### src/rtl/arb_req_queue.sv
// arb_req_queue: two client FIFOs feeding a 2-way arbiter, one pop per grant.
// Ports: clk, rst (sync, active-low), push0/data0/full0, push1/data1/full1,
//   request[1:0], grant[1:0], out_valid/out_data/out_src, err.
//   Define ARB_REQ_QUEUE_CHECK_EN to build the sticky grant-protocol checker.
module arb_req_queue #(
  parameter int DATA_W = 8,
  parameter int DEPTH  = 4
) (
  input  logic              clk,
  input  logic              rst,
  input  logic              push0,
  input  logic [DATA_W-1:0] data0,
  output logic              full0,
  input  logic              push1,
  input  logic [DATA_W-1:0] data1,
  output logic              full1,
  output logic [1:0]        request,
  input  logic [1:0]        grant,
  output logic              out_valid,
  output logic [DATA_W-1:0] out_data,
  output logic              out_src,
  output logic              err
);

  localparam int AW = $clog2(DEPTH);
  localparam logic [AW:0] FULL_CNT = (AW+1)'(DEPTH);

  typedef enum logic [1:0] {
    IDLE,
    REQ,
    XFER
  } state_t;

  state_t            state    [2];
  state_t            state_nx [2];
  logic [AW-1:0]     wp       [2];
  logic [AW-1:0]     rp       [2];
  logic [AW:0]       cnt      [2];
  logic [AW:0]       cnt_nx   [2];
  logic [DATA_W-1:0] mem      [2][DEPTH];
  logic [DATA_W-1:0] din      [2];
  logic [1:0]        push;
  logic [1:0]        full;
  logic [1:0]        push_ok;
  logic [1:0]        pop;

  assign din[0] = data0;
  assign din[1] = data1;
  assign push   = {push1, push0};
  assign full0  = full[0];
  assign full1  = full[1];

  // client 0 wins a double grant when both are requesting
  always_comb begin
    pop[0]  = (state[0] == REQ) && grant[0];
    pop[1]  = (state[1] == REQ) && grant[1] &&
              !((state[0] == REQ) && grant[0]);
    // full is the pre-edge count, so a same-cycle pop never frees a slot
    push_ok = push & ~full;
  end

  always_comb begin
    for (int i = 0; i < 2; i++) begin
      cnt_nx[i]   = cnt[i] + (AW+1)'(push_ok[i])
                           - (AW+1)'(pop[i]);
      state_nx[i] = state[i];
      unique case (state[i])
        IDLE: if (cnt[i] != '0) state_nx[i] = REQ;
        REQ:  if (pop[i]) state_nx[i] = XFER;
        XFER: state_nx[i] = (cnt[i] != '0) ? REQ : IDLE;
        default: state_nx[i] = IDLE;
      endcase
    end
  end

  always_ff @(posedge clk) begin
    if (!rst) begin
      for (int i = 0; i < 2; i++) begin
        state[i] <= IDLE;
        wp[i]    <= '0;
        rp[i]    <= '0;
        cnt[i]   <= '0;
      end
      full      <= '0;
      request   <= '0;
      out_valid <= 1'b0;
      out_data  <= '0;
      out_src   <= 1'b0;
    end else begin
      for (int i = 0; i < 2; i++) begin
        state[i]   <= state_nx[i];
        cnt[i]     <= cnt_nx[i];
        full[i]    <= (cnt_nx[i] == FULL_CNT);
        request[i] <= (state_nx[i] == REQ);
        if (push_ok[i]) wp[i] <= wp[i] + AW'(1);
        if (pop[i])     rp[i] <= rp[i] + AW'(1);
      end
      out_valid <= |pop;
      if (pop[0]) begin
        out_data <= mem[0][rp[0]];
        out_src  <= 1'b0;
      end else if (pop[1]) begin
        out_data <= mem[1][rp[1]];
        out_src  <= 1'b1;
      end
    end
  end

  always_ff @(posedge clk) begin
    for (int i = 0; i < 2; i++) begin
      if (push_ok[i]) mem[i][wp[i]] <= din[i];
    end
  end

`ifdef ARB_REQ_QUEUE_CHECK_EN
  // request mirrors the REQ state, so it is the grant-legality reference
  always_ff @(posedge clk) begin
    if (!rst) err <= 1'b0;
    else if ((grant == 2'b11) || ((grant & ~request) != 2'b00))
      err <= 1'b1;
  end
`else
  assign err = 1'b0;
`endif

endmodule

### config.mk
export PLATFORM = ihp-sg13g2
export DESIGN_NAME = arb_req_queue
export DESIGN_NICKNAME = d
export VERILOG_FILES = /design/src/rtl/arb_req_queue.sv
export SDC_FILE = /design/constraint.sdc
export NUM_CORES = 1
export LEC_CHECK = 0
export ABC_AREA = 1
export BUFFER_PORTS_ARGS = -buffer_cell sg13g2_buf_4
export CAP_MARGIN = 40
export CORE_MARGIN = 35
export CORE_UTILIZATION = 59
export CTS_BUF_LIST = sg13g2_buf_8 sg13g2_buf_16
export DETAILED_ROUTE_END_ITERATION = 6
export PLACE_DENSITY = 0.88
export SYNTH_ARGS = -nofsm -noshare
export SYNTH_HDL_FRONTEND = slang
export SYNTH_SLANG_ARGS = --single-unit
### constraint.sdc
create_clock -name clk -period 1.3 [get_ports clk]
set_input_delay 0.13 -clock clk [delete_from_list [all_inputs] [get_ports clk]]
set_output_delay 0.13 -clock clk [all_outputs]
set_load 0.005 [all_outputs]
# Yosys cells after proc, flatten, opt, wreduce, memory -nomap -nowiden
# Memory sizes are Yosys's and may differ from the RTL's.
# Index checks and enable logic that the tools add are counted.
[totals]
reg_bits = 14
ramBits = 82
wordCells = 104
memories = 5
[op_classes]
add_sub_neg = 8
order_cmp = 6
eq_ne = 8
mux = 44
bitwise = 15
n_reduce_logical = 13
[mem_list]
columns = ["name", "depth", "width", "read_ports", "rd_clocked_by_memory_dff", "wr", "line", "rtl"]
rows = [
  ["mem", 2, 32, 2, 0, 2, "40", "logic [DATA_W-1:0] mem [2][DEPTH];"],
  ["cnt", 2, 3, 2, 0, 2, "38", "logic [AW:0] cnt [2];"],
  ["rp", 2, 2, 2, 0, 2, "37", "logic [AW-1:0] rp [2];"],
  ["state", 2, 2, 2, 0, 2, "34", "state_t state [2];"],
  ["wp", 2, 2, 2, 0, 2, "36", "logic [AW-1:0] wp [2];"],
]
[op_table]
columns = ["cell", "count"]
rows = [
  ["32-bit 2-to-1 mux", 2],
  ["8-bit 2-to-1 mux", 8],
  ["8-bit binary-select mux with 2-bit select", 2],
  ["8-bit demux with 2-bit select", 2],
  ["2-bit 2-to-1 mux", 10],
  ["1-bit 2-to-1 mux", 16],
  ["3-bit >= comparator (second input constant)", 4],
  ["2-bit inverter with 3-bit output", 4],
  ["2-bit case mux with 3 select lines", 2],
  ["2-bit by 1-bit adder with 2-bit output (second input constant)", 4],
  ["2-bit by 1-bit equality test with 1-bit output (second input constant)", 4],
  ["1-bit OR", 8],
  ["3-bit by 1-bit adder with 3-bit output", 2],
  ["3-bit equality test (second input constant)", 2],
  ["3-bit by 1-bit < comparator with 1-bit output (second input constant)", 2],
  ["3-bit 2-to-1 mux", 2],
  ["3-bit nonzero test", 2],
  ["3-bit by 1-bit subtractor with 3-bit output", 2],
  ["1-bit logical AND", 5],
  ["2-bit equality test (second input constant)", 2],
  ["2-bit logical NOT", 2],
  ["2-bit OR reduction", 2],
  ["2-bit bitwise AND", 1],
  ["2-bit inverter", 1],
  ["other kinds (3)", 3],
]

# Depth between registers and ports, before layout
# Gate-level depths: netlist of the first run.
# An unclocked memory read counts as a cell.
[depth]
depth_word = 9
depth_mapped = 12
mapped_depth_nobuf = 10

# Least setup slack after synthesis of the first run
# No wires, ideal clock.
[synth_timing]
kind = "reg-to-reg"
from = "memory state[0][0] (netlist bit)"
to = "register full[0]"
setup_ps = 119
t_arrival_ps = 900
required_time_ps = 1181
slack_ps = 281
stages_incl_launch_ff = 11
path_cell_list = "dfrbpq_1 -> nand3_1 -> buf_8 -> inv_4 -> nand2_1 -> xnor2_1 -> nand2_1 -> nand2_1 -> xnor2_1 -> nand2_2 -> nor2_2"
[synth_lines]
columns = ["element", "line", "rtl"]
rows = [
  ["start, declared", "34", ""],
  ["end signal, assigned by index", "93", "full[i] <= (cnt_nx[i] == FULL_CNT);"],
  ["end, declared", "43", "logic [1:0] full;"],
]

==> results of run 1 <==
layer usage:
| layer | wire, µm | vias to the layer above | track usage |
|---|---|---|---|
| Metal5 | 23 | - | 0 |
| Metal4 | 1160 | 4 | 0.00472 |
| Metal3 | 6220 | 173 | 0.0905 |
| Metal1 | - | 1955 | - |
| Metal2 | 8480 | 1713 | 0.168 |
final cells by class:
cell class	instances	area, µm²	share of cell area
sequential	94	4600	0.456
multi-input combinational	325	2890	0.286
timing repair buffer	76	831	0.0823
clock buffer	17	749	0.0742
tie	95	689	0.0683
inverter	56	319	0.0316
clock inverter	2	10.9	0.00108
repair_timing:
action | 4_1_cts | 5_1_grt
setup endpoints to repair | 1 | 2
hold buffers | 0 | 0
pin swaps | 1 | 1
setup buffers | 1 | 1
kinds of logic after synthesis:
kind of cell / after synthesis
xor gates and xnor gates: 8
DFF: 94
other: 2
buffers and inverters: 86
and+or+nand+nor: 178
AOI/OAI and AO/OA: 139
synthesized netlist by cell type:
| library cell | n |
|---|---|
| a21oi_2 | 1 |
| a21oi_1 | 46 |
| buf_4 | 2 |
| and3_1 | 4 |
| nor2_2 | 5 |
| inv_4 | 2 |
| buf_1 | 21 |
| xnor2_1 | 6 |
| nand2b_1 | 18 |
| nand2_1 | 78 |
| nor2b_2 | 3 |
| a22oi_1 | 5 |
| nor2_1 | 27 |
| buf_2 | 6 |
| nand3b_1 | 1 |
| tielo | 1 |
| buf_8 | 1 |
| tiehi | 1 |
| nor3_1 | 10 |
| inv_2 | 2 |
| nand2_2 | 9 |
| xor2_1 | 2 |
| nand3_1 | 20 |
| o21ai_1 | 84 |
| dfrbpq_1 | 94 |
| a21o_1 | 3 |
| inv_1 | 52 |
| nor3_2 | 1 |
| nand4_1 | 2 |
worst register-to-register path, stage delays in order, from the launching register on:
cell	delay (ns)
dfrbpq_1	0.18
inv_2	0.03
nand3_1	0.06
buf_4	0.12
buf_1	0.08
nand4_1	0.11
xnor2_1	0.16
nand2_2	0.11
nand3_1	0.08
nand2_2	0.07
nor3_2	0.06
sequential cells by signal (all words and copies together) (netlist names):
signal     flops
out_data       8
full           2
cnt            6
wp             4
mem           64
out_src        1
out_valid      1
rp             4
state          4
per-stage QoR:
step	instances	power, W	util	worst slack, ns
after global placement	644	0.00793	0.704	0.120
final	665	0.0109	0.763	0.117
after floorplan	600	0.00735	-	0.281
after global routing	665	0.0114	0.763	0.0305
after detailed placement	644	0.00812	0.704	0.0333
after CTS	664	0.0109	0.762	0.113
cell usage in the layout (no fill, tap or decap):
cell type	netlist	final
buf_1	21	33
buf_16	0	16
nand2b_1	18	18
o21ai_1	84	84
a21o_1	3	3
dfrbpq_1	94	94
nand3_1	20	20
a21oi_1	46	46
nor2_1	27	27
xor2_1	2	2
nor3_1	10	10
a22oi_1	5	5
xnor2_1	6	6
tiehi	1	94
tielo	1	1
and3_1	4	4
buf_8	1	1
nand3b_1	1	1
inv_2	2	2
inv_4	2	2
nand4_1	2	2
nor2_2	5	5
a21oi_2	1	1
buf_4	2	37
buf_2	6	6
inv_1	52	54
nor2b_2	3	3
nand2_1	78	78
nand2_2	9	9
nor3_2	1	1
power by group:
part           total, W  internal, W  switching (W)
registers       0.00600      0.00554       0.000453
logic           0.00218     0.000927        0.00125
clock network   0.00269      0.00184       0.000843
total            0.0109      0.00831        0.00254
final timing paths:
path / startpoint / end / slack (ns)
worst min register to register: mem[0][19] / mem[0][19] / 0.29
worst max-delay path: state[0][1] / full[1] / 0.12
worst max register to register: state[0][1] / full[1] / 0.12
worst min-delay path: rst / cnt[0][2] / 0.01
==> parameters.txt, run 1 <==
Parameter                              Value

Place
  DP Area ... approximately 0.0093 mm²
  Count of input and output buffers ... 35
  Detailed placement HPWL ... roughly 12000 µm
  Placer Congestion ... approximately 0.5

Synth
  Xor/xnor cell area share of the yosys netlist ... 0.0144
  Per-instance average area after synthesis ... 16.0 µm²
  Simple-gate portion of the synthesized area ... 0.184
  Compound-Gate Fraction of Synth Area ... 0.159
  Seq/Total Area, Yosys ... 0.569
  Cell area after technology mapping ... 0.00809 mm²
  Largest family of logic cells by synthesized area ... simple AND/OR/NAND/NOR gates
  Number of flip-flops and latches in the synthesized netlist ... 94
  Mapped Cells ... just over 500
  Unique cell type count in the Yosys netlist ... 29
  Cell accounting for the most synthesized area ... dfrbpq_1
  Area share of the largest cell type after synthesis ... 0.569
  Share of synthesized area spent on multiplexers ... 0
  YS warnings ... 1
  Area contributors post-synth ... dfrbpq_1 (57%), o21ai_1 (9.4%), nand2_1 (7.0%)

Worst setup path
  Maximum single-stage delay on the critical path ... 0.18 ns
  Setup crit end kind ... flop
  Buffering stage count on the worst path with inverters included ... 3
  Peak fanout along the critical path ... 4
  Cell Chain, Critical Path ... inv_2 -> nand3_1 -> buf_4 -> buf_1 -> nand4_1 -> xnor2_1 -> nand2_2 -> nand3_1 -> nand2_2 -> nor3_2
  Number of cells on the worst reg-to-reg path ... 10
  Total stage count of the critical path ... 10
  Top cell family by delay on the critical path ... simple AND/OR/NAND/NOR gates
  Worst EP required ... 1.47 ns
  Setup crit start kind ... flop
  Category of the most critical setup path ... flop to flop
  Worst endpoint data arrival time ... 1.35 ns
  Cell type of the slowest stage on the worst timing path ... dfrbpq_1

Global route
  Global-route wire length before repair ... 25200 µm
  Total routing usage reported by global routing ... 0.0635
  Largest net degree at the start of global routing ... 17
  Vias in the first global route ... slightly below 4000
  Antenna violations before repair ... 0
  Overflow after GRT ... 0

Floorplan
  Number of rows created at floorplan ... 30
  Area of the core region ... 0.0132 mm²
  Die outline area ... between 0.03 and 0.04 mm²
  Floorplan die width ... 187 µm
  Die outline height ... 187 µm
  Total I/O pin count ... 37
  Effective utilization at floorplan ... 0.612
  N_taps ... 0

Drt
  Antenna violation net count after detailed routing ... 0
  Number of remaining DRC errors ... 0
  DR iter-0 viols ... 289
  Vias per std cell ... 5.78
  Router iterations before antenna repair ... 4
  Detailed-route wire length ... 15900 µm
  Wire length per cell ... 23.9 µm
  Total number of vias ... 3845

Layout
  Fraction of final layout cells with drive strength greater than 1 ... 0.125
  Filler Cell Count ... 547
  Layout Cell Area excl Fill ... 0.0101 mm²
  P&R area growth vs syn ... 24.8%
  Nets ... 687
  Count of antenna diodes in the layout ... 0

Timing
  Hold violation count in the final report ... 0
  Setup TNS Final ... 0 ns
  Shortest clock period the worst path allows after layout ... about 1.2 ns
  Unrepaired setup endpoints after global routing ... no
  Worst slack on hold paths ... roughly 0.014 ns
  Final period utilization ... 0.910
  Final-report max-slew violation count ... 0
  Setup skew after layout ... 0.00299 ns
  Worst-case headroom to the max-slew limit ... 0.870
  Pins over their fanout limit ... 1
  Count of endpoints failing setup in the final report ... 0
  Timing-limited maximum frequency ... around 850 MHz
  Tightest Pin Transition ... 0.326 ns

Clock network
  Worst-Skew Late Latency ... 0.29 ns
  Number of H-tree levels ... 4
  Buffer depth of the longest clock path ... 2
  Clock root buffer master ... buf_8
  CTS sink count ... 94
  TritonCTS clock tree ... built
  Inserted Clock Buffers ... 17
  Clock-pin slew of the registers on the worst-case setup and hold paths ... 0.03 ns
  Gates resized, CTS repair ... 0

Power and ir drop
  Lkg Pwr ... 270 nW
  Pwr/cell area ... 1080 mW/mm²
  Peak ir drop on the vdd network ... 12900 µV

Flow run
  MaxCap Viol Count ... 0

Run status
  Run status ... finished, violations left
  Violations in the final reports ... max-fanout violations

Worst hold path
  Cells on Worst Hold Path ... 3
  Worst min-delay path class ... input pin to flop
No activity file was read; power rests on OpenSTA's default activity.
==> inputs of run 2 (changes only) <==
- ABC_AREA: 1 -> default
- TNS_END_PERCENT: default -> 30
==> run 2 against run 1 <==
The flow still finishes with violations (max-fanout violations). Combinational power decreased by 38%. Hold slack improved by 0.022 ns. Final cell count decreased by 28%. Final area decreased by 2.1%. Maximum frequency increased by 5.0%. Sequential power decreased by 8.0%. Routed wire length decreased by 17%. Critical path type unchanged. Die area decreased by 1.5%. Clock-buffer cell count unchanged. First-iteration DRC count decreased by 67%. Synthesized cell count decreased by 36%.
==> parameters.txt, run 2 <==
Parameter                              Value

Run status
  Run status ... finished, violations left
  Violations in the final reports ... max-fanout violations

Floorplan
  Total I/O pin count ... 37 (unchanged)
  Die outline area ... 0.0345 mm² (-1.5%)
  Area of the core region ... 0.0126 mm² (-4.5%)
  Die outline height ... 186 µm (-0.74%)
  Effective utilization at floorplan ... 0.626 (+0.0139)
  N_taps ... 0 (unchanged)
  Number of rows created at floorplan ... 29 (-3.3%)
  Floorplan die width ... 186 µm (-0.74%)

Clock network
  Gates resized, CTS repair ... 0 (unchanged)
  Inserted Clock Buffers ... 17 (unchanged)
  Buffer depth of the longest clock path ... 2 (unchanged)
  Number of H-tree levels ... 4 (unchanged)
  Clock root buffer master ... buf_8
  CTS sink count ... 94 (unchanged)
  Worst-Skew Late Latency ... 0.29 ns (about the same)
  TritonCTS clock tree ... built
  Post-CTS repair timing setup buffer count ... 0 (-1)
  Hold Buf Count CTS ... 0 (unchanged)
  Clock-pin slew of the registers on the worst-case setup and hold paths ... 0.03 ns (about the same)

Power and ir drop
  Pwr/cell area ... 965 mW/mm² (-10%)
  Peak ir drop on the vdd network ... 12200 µV (-4.9%)
  Lkg Pwr ... 253 nW (-6.2%)

Worst setup path
  Cell type of the slowest stage on the worst timing path ... dfrbpq_1
  Category of the most critical setup path ... flop to flop
  Setup crit end kind ... flop
  Top cell family by delay on the critical path ... buffers and inverters
  Buffering stage count on the worst path with inverters included ... 2 (-1)
  Maximum single-stage delay on the critical path ... 0.22 ns (+0.04 ns)
  Cell Chain, Critical Path ... nand3b_1 -> buf_1 -> buf_1 -> xor2_1 -> nand3_1 -> o21ai_1
  Worst EP required ... 1.46 ns (about the same)
  Peak fanout along the critical path ... 8 (+4)
  Flop-to-flop setup slack ... 0.17 ns (+0.06 ns)
  Setup crit start kind ... flop
  Most used cell, CP ... buf_1
  Worst endpoint data arrival time ... 1.29 ns (-0.06 ns)
  Worst flop-to-flop path endpoint ... full[0]
  Number of cells on the worst reg-to-reg path ... 6 (-4)
  FF-to-FF Start ... state[0][0]

Synth
  Per-instance average area after synthesis ... 24.3 µm² (+52%)
  Number of flip-flops and latches in the synthesized netlist ... 94 (unchanged)
  Main flop type after synthesis ... dfrbpq_1
  Mapped Cells ... 325 (-36%)
  List of most frequent post-synthesis cells ... dfrbpq_1 (94), mux2_1 (72), nor2_1 (33)
  Seq/Total Area, Yosys ... 0.583 (+0.0137)
  Leading cell type by number of instances after synthesis ... dfrbpq_1
  YS warnings ... 1 (unchanged)
  Area contributors post-synth ... dfrbpq_1 (58%), mux2_1 (17%), mux4_1 (7.7%)
  Cell area after technology mapping ... 0.00790 mm² (-2.4%)
  Unique cell type count in the Yosys netlist ... 34 (+17%)
  Cell accounting for the most synthesized area ... dfrbpq_1
  Area share of the largest cell type after synthesis ... 0.583 (+0.0137)

Drt
  Wire length per cell ... 27.6 µm (+16%)
  Metal4 layer wire length in the routed design ... 428 µm (-63%)
  Number of remaining DRC errors ... 0 (unchanged)
  Detailed-route wire length ... 13300 µm (-17%)
  Vias per std cell ... 5.69 (-1.6%)
  Routed wl Metal3 ... 5690 µm (-8.5%)
  Total number of vias ... 2731 (-29%)
  Router iterations before antenna repair ... 4 (unchanged)
  Routed Metal2 length ... 7140 µm (-16%)
  Antenna violation net count after detailed routing ... 0 (unchanged)
  DR iter-0 viols ... 95 (-67%)

Worst hold path
  Worst min-delay path class ... input pin to flop
  WHS Endpoint ... full[0]
  Cells on Worst Hold Path ... 3 (unchanged)
  Startpoint of the lowest-slack hold path ... rst

Global route
  Largest net degree at the start of global routing ... 17 (unchanged)
  Overflow after GRT ... 0 (unchanged)
  Antenna violations before repair ... 0 (unchanged)
  Vias in the first global route ... 3035 (-21%)
  Global-route wire length before repair ... 20600 µm (-18%)
  Total routing usage reported by global routing ... 0.0537 (-0.00979)

Layout
  P&R area growth vs syn ... 25.1%
  Count of antenna diodes in the layout ... 0 (unchanged)
  Number of flip-flops in the largest register ... 64 (unchanged)
  Nets ... 502 (-27%)
  Commonest cells after routing, fill and taps aside ... dfrbpq_1 (94), tiehi (94), mux2_1 (72)
  Layout Utilization ... 0.783 (+0.0195)
  Fraction of final layout cells with drive strength greater than 1 ... 0.160 (+0.0356)

Timing
  Shortest clock period the worst path allows after layout ... 1.13 ns (-0.0568 ns)
  Final period utilization ... 0.866 (-0.0437)
  Pins over their fanout limit ... 1 (unchanged)
  Final-report max-slew violation count ... 0 (unchanged)
  Unrepaired setup endpoints after global routing ... no
  Hold violation count in the final report ... 0 (unchanged)
  Tightest Pin Transition ... 0.297 ns (-0.0289 ns)
  Worst-case headroom to the max-slew limit ... 0.881 (+0.0115)
  Setup skew after layout ... 0.00292 ns (-0.0000644 ns)
  Count of endpoints failing setup in the final report ... 0 (unchanged)
  Worst slack on hold paths ... 0.0359 ns (+0.0216 ns)
  Timing-limited maximum frequency ... 888 MHz (+5.0%)
  Setup TNS Final ... 0 ns (unchanged)

Place
  Count of input and output buffers ... 35 (unchanged)
  Placer Congestion ... 0.519 (+3.3%)
  Detailed placement HPWL ... 9640 µm (-19%)

Flow run
  MaxCap Viol Count ... 0 (unchanged)
run 2: logic make-up after synthesis:
group,share of synthesized area
DFF,0.583
muxes,0.243
and+or+nand+nor,0.0928
AOI/OAI and AO/OA,0.0335
buffers and inverters,0.0262
xor gates and xnor gates,0.0202
other,0.00184
run 2: stage by stage:
| step | cell area, µm² | setup slack (ns) | total power (W) | cells |
|---|---|---|---|---|
| floorplan | 8570 | 0.380 | 0.00640 | 418 |
| global placement | 9130 | 0.204 | 0.00680 | 461 |
| detailed placement | 9130 | 0.188 | 0.00688 | 461 |
| CTS | 9890 | 0.177 | 0.00961 | 480 |
| global route | 9890 | 0.0804 | 0.00987 | 480 |
| finish | 9890 | 0.174 | 0.00955 | 480 |
run 2: worst max-delay path by stage:
stage / start / endpoint / slack (ns) / cells after the start
after floorplan: state[0][0] / cnt[0][2] / 0.38 / 5
after global placement: push0 / mem[0][21] / 0.20 / 5
after detailed placement: push0 / mem[0][21] / 0.19 / 5
after CTS: state[0][0] / full[0] / 0.18 / 6
after global routing: state[0][0] / full[0] / 0.08 / 6
final: state[0][0] / full[0] / 0.17 / 6
run 2: power breakdown:
group | total (W) | switching [W] | internal, W
combinational | 0.00136 | 0.000516 | 0.000848
sequential | 0.00552 | 0.000391 | 0.00512
clock | 0.00266 | 0.000821 | 0.00184
total | 0.00955 | 0.00173 | 0.00782
run 2: final cells by class:
cell class	instances	area [µm²]
inverters	8	56.2
tie cells	95	689
clock buffers	17	749
flip-flops and latches	94	4600
clock inverters	2	10.9
repair buffers	58	702
fillers	452	2740
multi-input cells	206	3070
run 2: layer usage:
layer | vias up | part of all wire | track usage
Metal5 | - | 0 | 0
Metal4 | 0 | 0.032 | 0.00551
Metal3 | 46 | 0.43 | 0.0852
Metal2 | 1221 | 0.54 | 0.129
Metal1 | 1464 | - | -
run 2: tightest hold or removal path: cells and delay by family:
kind                   cells  cell delay, ns
buffers and inverters      1            0.07
and+or+nand+nor            1            0.04
AOI/OAI and AO/OA          1            0.05
